### src/rtl/mem_access_stage.sv
// mem_access_stage: MEM stage with req/ack data-memory handshake and MEM2WB register.
// Holds the upstream pipe while an access is outstanding; non-memory ops pass in one cycle.
module mem_access_stage #(
    parameter int WORD_W     = 32,
    parameter int REG_ADDR_W = 5,
    parameter int MEM_ADDR_W = 10,
    parameter int TIMEOUT    = 255
) (
    input  logic                  clk,
    input  logic                  rst,
    input  logic                  WB_EN_IN,
    input  logic                  MEM_R_EN_IN,
    input  logic                  MEM_W_EN_IN,
    input  logic                  MUL_EN_IN,
    input  logic                  COMP_EN_IN,
    input  logic [WORD_W-1:0]     ALUResIn,
    input  logic [WORD_W-1:0]     STValIn,
    input  logic [WORD_W-1:0]     HIGH_IN,
    input  logic [REG_ADDR_W-1:0] destIn,
    output logic                  freeze,
    output logic                  mem_req,
    output logic                  mem_we,
    output logic [MEM_ADDR_W-1:0] mem_addr,
    output logic [WORD_W-1:0]     mem_wdata,
    input  logic [WORD_W-1:0]     mem_rdata,
    input  logic                  mem_ack,
    output logic                  WB_EN,
    output logic                  MEM_R_EN,
    output logic                  MUL_EN_OUT,
    output logic                  COMP_EN_OUT,
    output logic [WORD_W-1:0]     ALURes,
    output logic [WORD_W-1:0]     MemData,
    output logic [WORD_W-1:0]     HIGH_OUT,
    output logic [REG_ADDR_W-1:0] dest,
    output logic                  err_timeout,
    output logic                  err_misalign
);
    typedef enum logic [1:0] {IDLE, WAIT, DONE} state_t;
    localparam logic [7:0] TMAX = 8'(TIMEOUT - 1);

    state_t                state_q, state_d;
    logic [7:0]            timer_q, timer_d;
    logic [WORD_W-1:0]     data_q, data_d;
    logic                  req_q, req_d, we_q, we_d;
    logic [MEM_ADDR_W-1:0] addr_q, addr_d;
    logic [WORD_W-1:0]     wdata_q, wdata_d;
    logic                  err_to_q, err_to_d, err_mis_q, err_mis_d;
    logic                  wb_q, wb_d, mr_q, mr_d, mul_q, mul_d, comp_q, comp_d;
    logic [WORD_W-1:0]     alu_q, alu_d, md_q, md_d, hi_q, hi_d;
    logic [REG_ADDR_W-1:0] dst_q, dst_d;
    logic                  mem_op, load_out;

    assign mem_op   = MEM_R_EN_IN | MEM_W_EN_IN;
    assign freeze   = (state_q == IDLE && mem_op) || state_q == WAIT;
    // The WB register takes the current instruction only when it is not being held.
    assign load_out = (state_q == IDLE && !mem_op) || state_q == DONE;

    always_comb begin
        state_d   = state_q;
        timer_d   = timer_q;
        data_d    = data_q;
        req_d     = req_q;
        we_d      = we_q;
        addr_d    = addr_q;
        wdata_d   = wdata_q;
        err_to_d  = err_to_q;
        err_mis_d = err_mis_q;
        case (state_q)
            IDLE: if (mem_op) begin
                state_d   = WAIT;
                req_d     = 1'b1;
                we_d      = MEM_W_EN_IN;
                addr_d    = ALUResIn[MEM_ADDR_W+1:2];
                wdata_d   = STValIn;
                timer_d   = '0;
                err_mis_d = err_mis_q | (ALUResIn[1:0] != 2'b00);
            end
            WAIT: begin
                timer_d = timer_q + 8'd1;
                if (mem_ack) begin
                    req_d   = 1'b0;
                    data_d  = we_q ? '0 : mem_rdata;
                    state_d = DONE;
                end else if (timer_q == TMAX) begin
                    req_d    = 1'b0;
                    data_d   = '0;
                    err_to_d = 1'b1;
                    state_d  = DONE;
                end
            end
            default: state_d = IDLE;
        endcase
        wb_d   = load_out & WB_EN_IN;
        mr_d   = load_out & MEM_R_EN_IN & ~MEM_W_EN_IN;
        mul_d  = load_out & MUL_EN_IN;
        comp_d = load_out & COMP_EN_IN;
        alu_d  = load_out ? ALUResIn : '0;
        hi_d   = load_out ? HIGH_IN : '0;
        dst_d  = load_out ? destIn : '0;
        md_d   = state_q == DONE ? data_q : '0;
    end

    always_ff @(posedge clk or posedge rst) begin
        if (rst) begin
            state_q   <= IDLE;
            timer_q   <= '0;
            data_q    <= '0;
            req_q     <= 1'b0;
            we_q      <= 1'b0;
            addr_q    <= '0;
            wdata_q   <= '0;
            err_to_q  <= 1'b0;
            err_mis_q <= 1'b0;
            wb_q      <= 1'b0;
            mr_q      <= 1'b0;
            mul_q     <= 1'b0;
            comp_q    <= 1'b0;
            alu_q     <= '0;
            md_q      <= '0;
            hi_q      <= '0;
            dst_q     <= '0;
        end else begin
            state_q   <= state_d;
            timer_q   <= timer_d;
            data_q    <= data_d;
            req_q     <= req_d;
            we_q      <= we_d;
            addr_q    <= addr_d;
            wdata_q   <= wdata_d;
            err_to_q  <= err_to_d;
            err_mis_q <= err_mis_d;
            wb_q      <= wb_d;
            mr_q      <= mr_d;
            mul_q     <= mul_d;
            comp_q    <= comp_d;
            alu_q     <= alu_d;
            md_q      <= md_d;
            hi_q      <= hi_d;
            dst_q     <= dst_d;
        end
    end

    assign mem_req      = req_q;
    assign mem_we       = we_q;
    assign mem_addr     = addr_q;
    assign mem_wdata    = wdata_q;
    assign WB_EN        = wb_q;
    assign MEM_R_EN     = mr_q;
    assign MUL_EN_OUT   = mul_q;
    assign COMP_EN_OUT  = comp_q;
    assign ALURes       = alu_q;
    assign MemData      = md_q;
    assign HIGH_OUT     = hi_q;
    assign dest         = dst_q;
    assign err_timeout  = err_to_q;
    assign err_misalign = err_mis_q;
endmodule

### config.mk
export PLATFORM = ihp-sg13g2
export DESIGN_NAME = mem_access_stage
export DESIGN_NICKNAME = d
export VERILOG_FILES = /design/src/rtl/mem_access_stage.sv
export SDC_FILE = /design/constraint.sdc
export NUM_CORES = 1
export LEC_CHECK = 0
export ABC_AREA = 1
export BUFFER_PORTS_ARGS = -buffer_cell sg13g2_buf_4
export CORE_MARGIN = 22
export CORE_UTILIZATION = 45
export DETAILED_ROUTE_END_ITERATION = 10
export GPL_TIMING_DRIVEN = 0
export PLACE_DENSITY = 0.76
export SETUP_SLACK_MARGIN = 0.1
export SYNTH_ARGS = -nofsm -noshare
export SYNTH_HDL_FRONTEND = slang
export SYNTH_SLANG_ARGS = --single-unit
### constraint.sdc
create_clock -name clk -period 11 [get_ports clk]
set_clock_uncertainty 0.1 [all_clocks]
set_input_delay 1.1 -clock clk [delete_from_list [all_inputs] [get_ports clk]]
set_output_delay 1.1 -clock clk [all_outputs]
set_load 0.05 [all_outputs]
# Yosys cells after proc, flatten, opt, wreduce, memory -nomap -nowiden
# Index checks and enable logic that the tools add are counted.
[classes] mux=17 div=0 multipliers=0 n_lt_le_gt_ge=0 n_eq_ne=5 n_reduce_logical=15 bitwise_logic=9 n_shift=0 addsub=1
[op_table] op="$mux 32" count=6
[op_table] op="$pmux 8 s2" count=1
[op_table] op="$add 8x1->8 const B" count=1
[op_table] op="$eq 8x8->1 const B" count=1
[op_table] op="$mux 8" count=1
[op_table] op="$reduce_and 2->1" count=4
[op_table] op="$mux 2" count=3
[op_table] op="$reduce_and 3->1" count=2
[op_table] op="$reduce_bool 2->1" count=3
[op_table] op="$and 1x1->1" count=5
[op_table] op="$mux 5" count=1
[op_table] op="$pmux 2 s2" count=1
[op_table] op="$mux 1" count=3
[op_table] op="$ne 3x2->1 const B" count=1
[op_table] op="$eq 2x1->1 const B" count=1
[op_table] op="$eq 2x2->1 const B" count=1
[op_table] op="$logic_and 1x1->1" count=2
[op_table] op="$logic_not 2->1" count=1
[op_table] op="$logic_or 1x1->1" count=2
[op_table] op="$ne 2x2->1 const B" count=1
[op_table] op="$not 1->1" count=2
[op_table] op="$or 1x1->1" count=2
[op_table] op="$pmux 1 s2" count=1
[op_table] op="$logic_not 1->1" count=1
[word_totals] mem_count=0 latch_bits=0 output_inout_bits=152 regBits=193 ram_bits=0 rom_bits=0 inputBits=141 wordCells=64

# Longest topological paths before layout
# Gate-level depths: netlist (run 1).
[logic_depth] ltp_word=6 mapped_depth=9 mapped_depth_nobuf=8

# Worst setup path after synthesis (run 1)
# No wires, ideal clock.
[synth_timing] path_type="input-to-output" from="input port MEM_W_EN_IN" to="output port freeze" path_slack_ns=8.304 stages=4 path_buffers=0 t_required_ns=9.800 t_arrival_ns=1.496 path_cell_list="inv_1 > nand3_1 > nand2_1 > inv_1"
[synth_via] elab_chain_len=3
[synth_rtl] element="start: declaration" line_no="13" source="input logic MEM_W_EN_IN,"
[synth_rtl] element="$or 1x1->1" line_no="53" source="assign mem_op = MEM_R_EN_IN | MEM_W_EN_IN;"
[synth_rtl] element="$logic_and 1x1->1" line_no="54" source="assign freeze = (state_q == IDLE && mem_op) || state_q == WAIT;"
[synth_rtl] element="$logic_or 1x1->1" line_no="54"
[synth_rtl] element="end: declaration" line_no="20" source="output logic freeze,"
# Every way passes these cells.

# Worst setup path in the final report (run 1)
# Same ends and word-level chain as after synthesis.

==> results of run 1 <==
cell families after synthesis:
group	Yosys count
flops	193
mux	32
buf+inv	60
compound gates	25
simple gates	253
registers in the layout, summed over array words and instances (netlist names):
name and flops:
mem_req 1, err_timeout 1, MEM_R_EN 1, dest 5, mem_wdata 32, MemData 32
mem_we 1, COMP_EN_OUT 1, timer_q 8, ALURes 32, HIGH_OUT 32, MUL_EN_OUT 1
mem_addr 10, WB_EN 1, err_misalign 1, data_q 32, state_q 2
power breakdown:
part	switching, uW	total (uW)	internal [uW]
clock	209	641	432
sequential	57.3	1280	1220
combinational	443	732	289
layout make-up:
type | instances | area share [%]
repair buffers | 354 | 24.6
inverters | 28 | 0.809
clock inverters | 1 | 0.0286
multi-input cells | 310 | 15.6
clock buffers | 49 | 7.89
plain buffers | 32 | 1.50
flip-flops and latches | 193 | 49.6
metrics by stage:
| stage | cells | area, sq um | worst slack [ns] |
|---|---|---|---|
| 2_1_floorplan | 563 | 12900 | 6.32 |
| 3_3_place_gp | 854 | 17100 | 5.12 |
| 3_5_place_dp | 917 | 17500 | 8.05 |
| 4_1_cts | 967 | 19100 | 8.05 |
| 5_1_grt | 967 | 19100 | 8.00 |
| 6_report | 967 | 19100 | 8.06 |
Yosys cell counts:
library cell and instances:
nand2_1 92, nand3_1 6, buf_4 4, nand4_1 32
nor2_1 19, inv_1 27, nor2_2 1, buf_2 14
o21ai_1 23, buf_1 14, inv_2 1, nand2b_1 3
and2_1 1, dfrbpq_1 193, nor3_1 1, nor2b_1 95
a21oi_1 2, nand2_2 3, mux2_1 32
worst max path at each step:
stage / startpoint / endpoint / slack, ns / cells after the start
finish: MEM_W_EN_IN / freeze / 8.06 / 6
global route: MEM_W_EN_IN / freeze / 8.00 / 6
CTS: MEM_W_EN_IN / freeze / 8.05 / 6
detailed placement: MEM_W_EN_IN / freeze / 8.05 / 6
global placement: rst / data_q[4] / 5.12 / 2
floorplan: rst / ALURes[0] / 6.32 / 1
metal layers:
layer	vias up	GRT usage, %
Metal4	0	0
Metal2	2511	25.9
Metal5	-	0
Metal3	67	13.1
Metal1	2789	-
==> results.py, run 1 <==
metrics = {
    "setup_path": {
        "critPathMaxStageDelay_ns": 0.16,
        "crit_buf_inv": 4,
        "path_class": "input port to output port",
        "ff2ff_setup_slack_ns": 9.49,
        "crit_chain": "buf_4, inv_1, nand3_1, nand2_1, inv_1, buf_4",
        "cp.required_ns": 9.80,
        "worst_setup_path_start_kind": "input port",
        "worst_r2r_path_depth": 9,
        "cp_data_arrival_time_ns": 1.74,
        "cpMaxStageDelayCell": "nand2_1",
        "cp-end-kind": "output port",
        "critPathTopFamily": "buffers and inverters",
        "r2r-end": "mem_addr[1]",
        "critPathMaxFanout": 5,
        "r2r_start": "state_q[1]",
    },
    "sta": {
        "clock.fmax_mhz": 340,
        "hold_viol": 0,
        "finalCritPeriodShare_pct": 26.7,
        "tns_ns": 0,
        "holdWs_ns": 0.169,
        "setup_viol": 0,
        "rsz0062_at_grt": "false",
        "drv_fanout": 1,
        "period_minus_slack_ns": 2.94,
        "worst_pin_slew_ns": 0.262,
        "slew_violations": 0,
        "relSlewSlack_pct": 89.5,
    },
    "cells_and_area": {
        "n_antenna_cell": 0,
        "filler_cell_count": 1236,
        "multi_input_area_sq_um": 2970,
        "final_nets": 1109,
        "final_util_pct": 67.8,
        "ff_latch_area_sq_um": 9450,
        "mostFrequentLayoutCells": "295 x buf_4, 193 x dfrbpq_1, 95 x nor2b_1",
        "drive_gt1_share_pct": 37.5,
        "areaGrowthSynthToFinish_pct": 48.1,
        "final_common_cell": "buf_4",
    },
    "min_path": {
        "hold_path_class": "flip-flop to flip-flop",
        "min_to": "MemData[15]",
        "holdPathStages": 1,
        "min_from": "data_q[15]",
    },
    "global_route": {
        "overflow": 0,
        "antenna_found_initial": 0,
        "grt_pass1_vias": 5647,
        "grtUsageTotal_pct": 9.37,
        "grt_pass1_wl_mm": 45.9,
        "grt_max_degree": 17,
    },
    "cts": {
        "cts_num_sinks": 193,
        "clk_pin_slew_ns": 0.03,
        "cts_tree": "built",
        "post_cts_resized": 0,
        "clk_latency_ns": 0.37,
        "cts-root-buf": "buf_8",
        "cts_max_level": 5,
        "cts_setup_buffers": 0,
        "cts_buffers": 49,
        "cts_hold_buf": 0,
        "clk_path_buf_depth": 3,
    },
    "drt": {
        "routed_wl_mm": 32.1,
        "wl_metal3_mm": 12.6,
        "antenna_left": 0,
        "dr_wl_metal4_um": 638,
        "routed.top_layer": "Metal4",
        "first_pass_iters": 4,
        "wl_metal2_mm": 18.9,
        "via_count": 5367,
        "drt-vias-per-instance": 5.55,
        "remaining_drc_errors": 0,
        "wl_per_cell_um": 33.2,
        "drtIter0Drc": 268,
    },
    "placement": {
        "port_buffers": 291,
        "place.gp.congestion": 0.577,
        "post-dp-hpwl_mm": 26.2,
    },
    "synth": {
        "synth_compound_gate_area_share_pct": 1.76,
        "yosys.area_share.xor_xnor_pct": 0,
        "synth_area_sq_um": 12900,
        "synth-seq-area-share_pct": 73.5,
        "avgSynthCellArea_sq_um": 22.8,
        "yosys.area_share.simple_pct": 16.8,
        "syn_nets": 704,
        "ys_types": 19,
        "postSynthCellCount": 563,
        "synth_top_cell_by_area": "dfrbpq_1",
        "synth.area.top_cells": "dfrbpq_1 74%, nor2b_1 6.7%, nand2_1 5.2%, mux2_1 4.5%, nand4_1 2.7%",
        "yosys_warnings": 1,
        "synth_mux_area_share_pct": 4.51,
        "yosys.area.top_type_share_pct": 73.5,
        "synth_comb_area_leader": "simple AND/OR/NAND/NOR gates",
        "ys_ff_latch": 193,
    },
    "power": {
        "p_per_area_nw_per_um2": 139,
        "total_power_uw": 2650,
        "p_leak_uw": 0.751,
        "peakVddDrop_mv": 1.57,
    },
    "die": {
        "core_sq_um": 28100,
        "tapCellCount": 0,
        "ioPinCount": 293,
        "die_height_um": 213,
        "die-area_sq_um": 45400,
        "start_util_pct": 45.8,
        "fp.dieW_um": 213,
        "rows": 44,
    },
    "outcome": {
        "outcome": "complete, but fails checks",
        "violations": "fanout limit",
    },
    "flow_run": {
        "max-cap-violations": 0,
    },
}
No activity file was read; power rests on OpenSTA's default activity.
==> inputs of run 2 (changes only) <==
--- a/config.mk
+++ b/config.mk
@@ -8,10 +8,10 @@
 export ABC_AREA = 1
 export BUFFER_PORTS_ARGS = -buffer_cell sg13g2_buf_4
 export CORE_MARGIN = 22
-export CORE_UTILIZATION = 45
+export CORE_UTILIZATION = 44
 export DETAILED_ROUTE_END_ITERATION = 10
 export GPL_TIMING_DRIVEN = 0
-export PLACE_DENSITY = 0.76
+export PLACE_DENSITY = 0.78
 export SETUP_SLACK_MARGIN = 0.1
 export SYNTH_ARGS = -nofsm -noshare
 export SYNTH_HDL_FRONTEND = slang
==> constraint.sdc (replaced) <==
create_clock -name clk -period 2.7 [get_ports clk]
set_clock_uncertainty 0.1 [all_clocks]
set_input_delay 0.27 -clock clk [delete_from_list [all_inputs] [get_ports clk]]
set_output_delay 0.27 -clock clk [all_outputs]
set_load 0.05 [all_outputs]
==> run 2 against run 1 <==
  * The flow still finishes with violations (fanout limit)
  * Power increased to 4.2 times the previous value
  * Sequential power increased to 4.1 times the previous value
  * Clock power rose to 4.2 times the previous value
  * Critical path depth up 1
  * Sequential share of layout area fell by 5.2 points
  * Worst hold slack worse by 0.069 ns
  * Flip-flop and latch count stayed put
  * Design area is 12% higher
  * Via count up 16%
  * Critical path type unchanged
  * Largest cell class unchanged
  * Highest routed layer is now Metal5
==> results.py, run 2 (synthesis results as in run 1) <==
metrics = {
    "cts": {
        "cts_num_sinks": 193,
        "cts-root-buf": "buf_8",
        "post_cts_resized": 0,
        "clk_path_buf_depth": 3,
        "clk_latency_ns": 0.37,
        "clk_pin_slew_ns": 0.03,
        "cts_buffers": 49,
        "cts_tree": "built",
        "cts_max_level": 5,
    },
    "setup_path": {
        "cp.required_ns": 2.33,
        "crit_chain": "dlygate4sd3_1, buf_4, inv_1, nand3_1, nand2_1, inv_1, buf_4",
        "ff2ff_setup_slack_ns": 1.10,
        "path_class": "input port to output port",
        "critPathMaxFanout": 5,
        "cpMaxStageDelayCell": "dlygate4sd3_1",
        "worst_setup_path_start_kind": "input port",
        "critPathMaxStageDelay_ns": 0.36,
        "cp_data_arrival_time_ns": 1.28,
        "cp-end-kind": "output port",
    },
    "cells_and_area": {
        "filler_cell_count": 1041,
        "final_common_cell": "buf_4",
        "drive_gt1_share_pct": 33.0,
        "n_antenna_cell": 0,
        "stdcell_area_sq_um": 21300,
        "final_nets": 1246,
        "final_util_pct": 73.3,
        "stdcell_count": 1104,
        "mostFrequentLayoutCells": "295 x buf_4, 193 x dfrbpq_1, 138 x dlygate4sd3_1",
        "areaGrowthSynthToFinish_pct": 65.6,
    },
    "power": {
        "peakVddDrop_mv": 9.67,
        "p_leak_uw": 0.743,
        "p_per_area_nw_per_um2": 523,
    },
    "drt": {
        "wl_per_cell_um": 36.5,
        "remaining_drc_errors": 0,
        "drtIter0Drc": 381,
        "antenna_left": 0,
        "via_count": 6220,
        "first_pass_iters": 4,
        "routed_wl_mm": 40.3,
        "drt-vias-per-instance": 5.63,
    },
    "sta": {
        "setup_viol": 0,
        "finalCritPeriodShare_pct": 61.0,
        "hold_viol": 0,
        "drv_fanout": 1,
        "rsz0062_at_grt": "false",
        "period_minus_slack_ns": 1.65,
        "clock.fmax_mhz": 607,
        "slew_violations": 0,
        "worst_pin_slew_ns": 0.306,
        "holdWs_ns": 0.0997,
        "setup_slack_ns": 1.05,
        "relSlewSlack_pct": 87.8,
    },
    "global_route": {
        "antenna_found_initial": 0,
        "grt_pass1_wl_mm": 57.0,
        "grtUsageTotal_pct": 11.5,
        "grt_max_degree": 17,
        "overflow": 0,
        "grt_pass1_vias": 6526,
    },
    "die": {
        "fp.dieW_um": 215,
        "die-area_sq_um": 46200,
        "rows": 45,
        "core_sq_um": 29100,
        "tapCellCount": 0,
        "start_util_pct": 44.3,
        "die_height_um": 215,
        "ioPinCount": 293,
    },
    "outcome": {
        "outcome": "complete, but fails checks",
        "violations": "fanout limit",
    },
    "placement": {
        "post-dp-hpwl_mm": 25.9,
        "placed_cell_area_sq_um": 17500,
        "place.gp.congestion": 0.585,
        "port_buffers": 291,
        "dp_cells": 916,
        "pre_cts_slack_ns": 1.04,
    },
    "min_path": {
        "hold_path_class": "input port to flip-flop",
    },
    "flow_run": {
        "max-cap-violations": 0,
    },
}
==> run 2: layer usage <==
metal   track usage, %  vias to the layer above  wire [um]
Metal4           0.323                        2       1110
Metal2            29.2                     3006      21000
Metal3            17.9                      150      18200
Metal5               0                        -          6
Metal1               -                     3062          -
==> run 2: layout make-up <==
type | count | area [sq um] | share of cell area [%]
flip-flops and latches | 193 | 9450 | 44.4
clock inverters | 1 | 5.44 | 0.0256
multi-input cells | 310 | 2970 | 13.9
repair buffers | 491 | 6930 | 32.5
inverters | 28 | 156 | 0.733
clock buffers | 49 | 1500 | 7.06
plain buffers | 32 | 287 | 1.35
==> run 2: what timing repair did <==
action                                  4_1_cts  5_1_grt
setup buffers                                 0        0
hold buffers                                138        0
endpoints found under the setup margin        0        0
endpoints found under the hold margin       146        0
==> run 2: where the power goes <==
group,switching [uW],internal [uW],total (uW)
logic,1930,1280,3210
clock network,907,1760,2670
registers,278,4980,5260
total,3120,8020,11100
==> run 2: per-stage QoR <==
stage / total power, uW / setup TNS (ns)
2_1_floorplan: 6990 / 0
3_3_place_gp: 8130 / -25.96
3_5_place_dp: 8240 / 0
4_1_cts: 11000 / 0
5_1_grt: 11500 / 0
6_report: 11100 / 0
==> run 2: final timing paths <==
kind / start / cells after the start / to
max: MEM_W_EN_IN / 7 / freeze
min: mem_ack / 3 / data_q[17]
max reg2reg: state_q[1] / 7 / HIGH_OUT[4]
min reg2reg: data_q[13] / 1 / MemData[13]
max in group asynchronous: rst / 6 / MemData[27]
min in group asynchronous: rst / 3 / err_timeout
==> run 2: critical path, delay by kind of cell <==
family                 cells  cell delay, ns
buffers and inverters      5            0.73
AND/OR/NAND/NOR            2            0.27
==> inputs of run 3 (changes only) <==
--- a/config.mk
+++ b/config.mk
@@ -5,13 +5,13 @@
 export SDC_FILE = /design/constraint.sdc
 export NUM_CORES = 1
 export LEC_CHECK = 0
-export ABC_AREA = 1
+export ABC_AREA = 0
 export BUFFER_PORTS_ARGS = -buffer_cell sg13g2_buf_4
 export CORE_MARGIN = 22
-export CORE_UTILIZATION = 44
+export CORE_UTILIZATION = 45
 export DETAILED_ROUTE_END_ITERATION = 10
 export GPL_TIMING_DRIVEN = 0
-export PLACE_DENSITY = 0.78
+export PLACE_DENSITY = 0.79
 export SETUP_SLACK_MARGIN = 0.1
 export SYNTH_ARGS = -nofsm -noshare
 export SYNTH_HDL_FRONTEND = slang
==> constraint.sdc (replaced) <==
create_clock -name clk -period 1.4 [get_ports clk]
set_clock_uncertainty 0.1 [all_clocks]
set_input_delay 0.14 -clock clk [delete_from_list [all_inputs] [get_ports clk]]
set_output_delay 0.14 -clock clk [all_outputs]
set_load 0.05 [all_outputs]
==> run 3 against run 2 <==
  * The flow still finishes with violations (fanout limit)
  * Synthesized area rose by 2.7%
  * Global-route usage is 0.92 points lower
  * Setup slack worse by 0.89 ns
  * Non-clock buffer count rose by 7
  * Clock-buffer cell count did not move
  * Register-to-register slack got worse by 0.94 ns
  * Die area is 0.34% higher
  * Critical path type is now flip-flop to flip-flop
  * Largest cell class unchanged
  * Highest routed layer unchanged
==> results.py, run 3 <==
metrics = {
    "setup_path": {
        "crit_chain": "buf_4, nor2_2, buf_1, nand2b_1, buf_2, buf_4, buf_2, mux2_1",
        "worst_setup_path_start_kind": "flip-flop",
        "cp.required_ns": 1.55,
        "cpMaxStageDelayCell": "mux2_1",
        "critPathMaxStageDelay_ns": 0.20,
        "cp_data_arrival_time_ns": 1.39,
        "cp-end-kind": "flip-flop",
        "r2r-end": "mem_addr[9]",
        "path_class": "flip-flop to flip-flop",
        "r2r_start": "state_q[1]",
        "critPathMaxFanout": 8,
        "worst_r2r_path_depth": 8,
        "ff2ff_setup_slack_ns": 0.16,
    },
    "die": {
        "die-area_sq_um": 46400,
        "ioPinCount": 293,
        "die_height_um": 215,
        "fp.dieW_um": 215,
        "core_sq_um": 29100,
        "start_util_pct": 45.4,
        "rows": 45,
        "tapCellCount": 0,
    },
    "drt": {
        "wl_per_cell_um": 34.2,
        "remaining_drc_errors": 0,
        "via_count": 6110,
        "routed_wl_mm": 37.8,
        "drtIter0Drc": 330,
        "drt-vias-per-instance": 5.52,
        "first_pass_iters": 4,
        "antenna_left": 0,
    },
    "cts": {
        "cts-root-buf": "buf_8",
        "cts_tree": "built",
        "cts_num_sinks": 193,
        "cts_max_level": 5,
        "clk_path_buf_depth": 3,
        "clk_latency_ns": 0.37,
        "clk_pin_slew_ns": 0.03,
        "cts_buffers": 49,
    },
    "min_path": {
        "holdPathStages": 5,
        "min_to": "timer_q[0]",
        "hold_path_class": "input port to flip-flop",
        "min_from": "MEM_R_EN_IN",
    },
    "sta": {
        "worst_pin_slew_ns": 0.251,
        "drv_fanout": 1,
        "setup_viol": 0,
        "slew_violations": 0,
        "finalCritPeriodShare_pct": 88.8,
        "tns_ns": 0,
        "rsz0062_at_grt": "false",
        "relSlewSlack_pct": 90.0,
        "clock.fmax_mhz": 805,
        "setup_slack_ns": 0.157,
        "period_minus_slack_ns": 1.24,
        "hold_viol": 0,
    },
    "power": {
        "seqPwrFrac_pct": 46.9,
        "p_leak_uw": 0.712,
        "switching_share_pct": 27.3,
        "p_per_area_nw_per_um2": 1020,
        "power_frac_clock_pct": 22.8,
        "peakVddDrop_mv": 10.9,
        "power_frac_comb_pct": 30.4,
        "p_switching_uw": 6080,
        "total_power_uw": 22300,
        "p_int_uw": 16200,
    },
    "global_route": {
        "grtUsageTotal_pct": 10.6,
        "overflow": 0,
        "grt_pass1_vias": 6441,
        "grt_pass1_wl_mm": 53.2,
        "antenna_found_initial": 0,
        "grt_max_degree": 17,
    },
    "synth": {
        "synth_top_cell_by_area": "dfrbpq_1",
        "syn_nets": 697,
        "yosys.area.top_type_share_pct": 71.6,
        "synth_commonest_cells": "193 x dfrbpq_1, 106 x and2_1, 42 x mux2_1, 37 x inv_1",
        "synth_most_common_cell": "dfrbpq_1",
        "ys_ff_latch": 193,
        "postSynthCellCount": 556,
        "synthFlopType": "dfrbpq_1",
        "yosys_warnings": 1,
        "synth.area.top_cells": "dfrbpq_1 72%, and2_1 7.3%, mux2_1 5.8%, a21o_1 3.2%, o21ai_1 2.4%",
        "ys_types": 26,
        "avgSynthCellArea_sq_um": 23.8,
        "synth_area_sq_um": 13200,
        "synth-seq-area-share_pct": 71.6,
    },
    "cells_and_area": {
        "multi_input_area_sq_um": 3170,
        "stdcell_area_sq_um": 21900,
        "ff_latch_area_sq_um": 9460,
        "mostFrequentLayoutCells": "309 x buf_4, 189 x dfrbpq_1, 139 x dlygate4sd3_1",
        "final_nets": 1248,
        "final_common_cell": "buf_4",
        "filler_cell_count": 1061,
        "areaGrowthSynthToFinish_pct": 65.6,
        "final_util_pct": 75.3,
        "n_antenna_cell": 0,
        "drive_gt1_share_pct": 36.7,
    },
    "placement": {
        "placed_cell_area_sq_um": 17900,
        "pre_cts_slack_ns": -0.212,
        "place.gp.congestion": 0.575,
        "port_buffers": 292,
        "post-dp-hpwl_mm": 25.7,
    },
    "flow_run": {
        "max-cap-violations": 0,
    },
    "outcome": {
        "violations": "fanout limit",
        "outcome": "complete, but fails checks",
    },
}
==> run 3: power groups by stage <==
stage               registers, uW  logic [uW]  clock network [uW]
global route                10600        7120                5360
finish                      10400        6770                5080
detailed placement          10500        6240                   0
global placement            10400        6010                   0
CTS                         10400        6580                5060
floorplan                   12200        1960                   0
==> run 3: per-layer routing <==
metal / up-vias / wire (um) / track usage, %
Metal5: - / 4 / 0
Metal4: 2 / 1210 / 0.722
Metal3: 117 / 14300 / 14.1
Metal2: 2940 / 22300 / 29.5
Metal1: 3051 / - / -
==> run 3: area by class of cell <==
type / instances / share of cell area (%)
plain buffers: 30 / 1.78
inverters: 37 / 0.945
clock inverters: 1 / 0.0249
repair buffers: 500 / 32.6
flip-flops and latches: 193 / 43.2
multi-input cells: 296 / 14.5
clock buffers: 49 / 6.87
==> run 3: worst max-delay path, delay by kind of cell (launching register included) <==
kind / cells / cell delay [ns]
buffers and inverters: 5 / 0.57
DFF: 1 / 0.17
and+or+nand+nor: 2 / 0.09
muxes: 1 / 0.20
==> run 3: logic make-up after synthesis <==
family          after synthesis  synth area share, %
buf+inv                      67                 4.48
flops                       193                 71.6
simple gates                177                 11.8
mux                          42                 5.77
compound gates               73                 5.96
xor+xnor                      4                0.440
==> run 3: through the flow <==
step / hold WS, ns / std cells
after floorplan: 0.127 / 556
after global placement: 0.171 / 848
after detailed placement: 0.173 / 909
after CTS: 0.0378 / 1100
after global routing: 0.113 / 1106
final: 0.109 / 1106
==> run 3: how the worst max path moves through the flow <==
stage,endpoint,cells past startpoint,from
4_1_cts,mem_wdata[14],7,state_q[1]
5_1_grt,data_q[25],6,timer_q[4]
3_3_place_gp,mem_wdata[7],2,rst
2_1_floorplan,ALURes[0],1,rst
3_5_place_dp,mem_wdata[5],8,state_q[1]
6_report,mem_addr[9],8,state_q[1]
==> run 3: what timing repair did <==
item / CTS / global route
hold buffers: 139 / 0
setup buffers: 2 / 6
gates resized for setup: 18 / 25
gates cloned: 0 / 0
endpoints found under the hold margin: 152 / 0
setup endpoints to repair: 98 / 109
pin swaps: 1 / 4
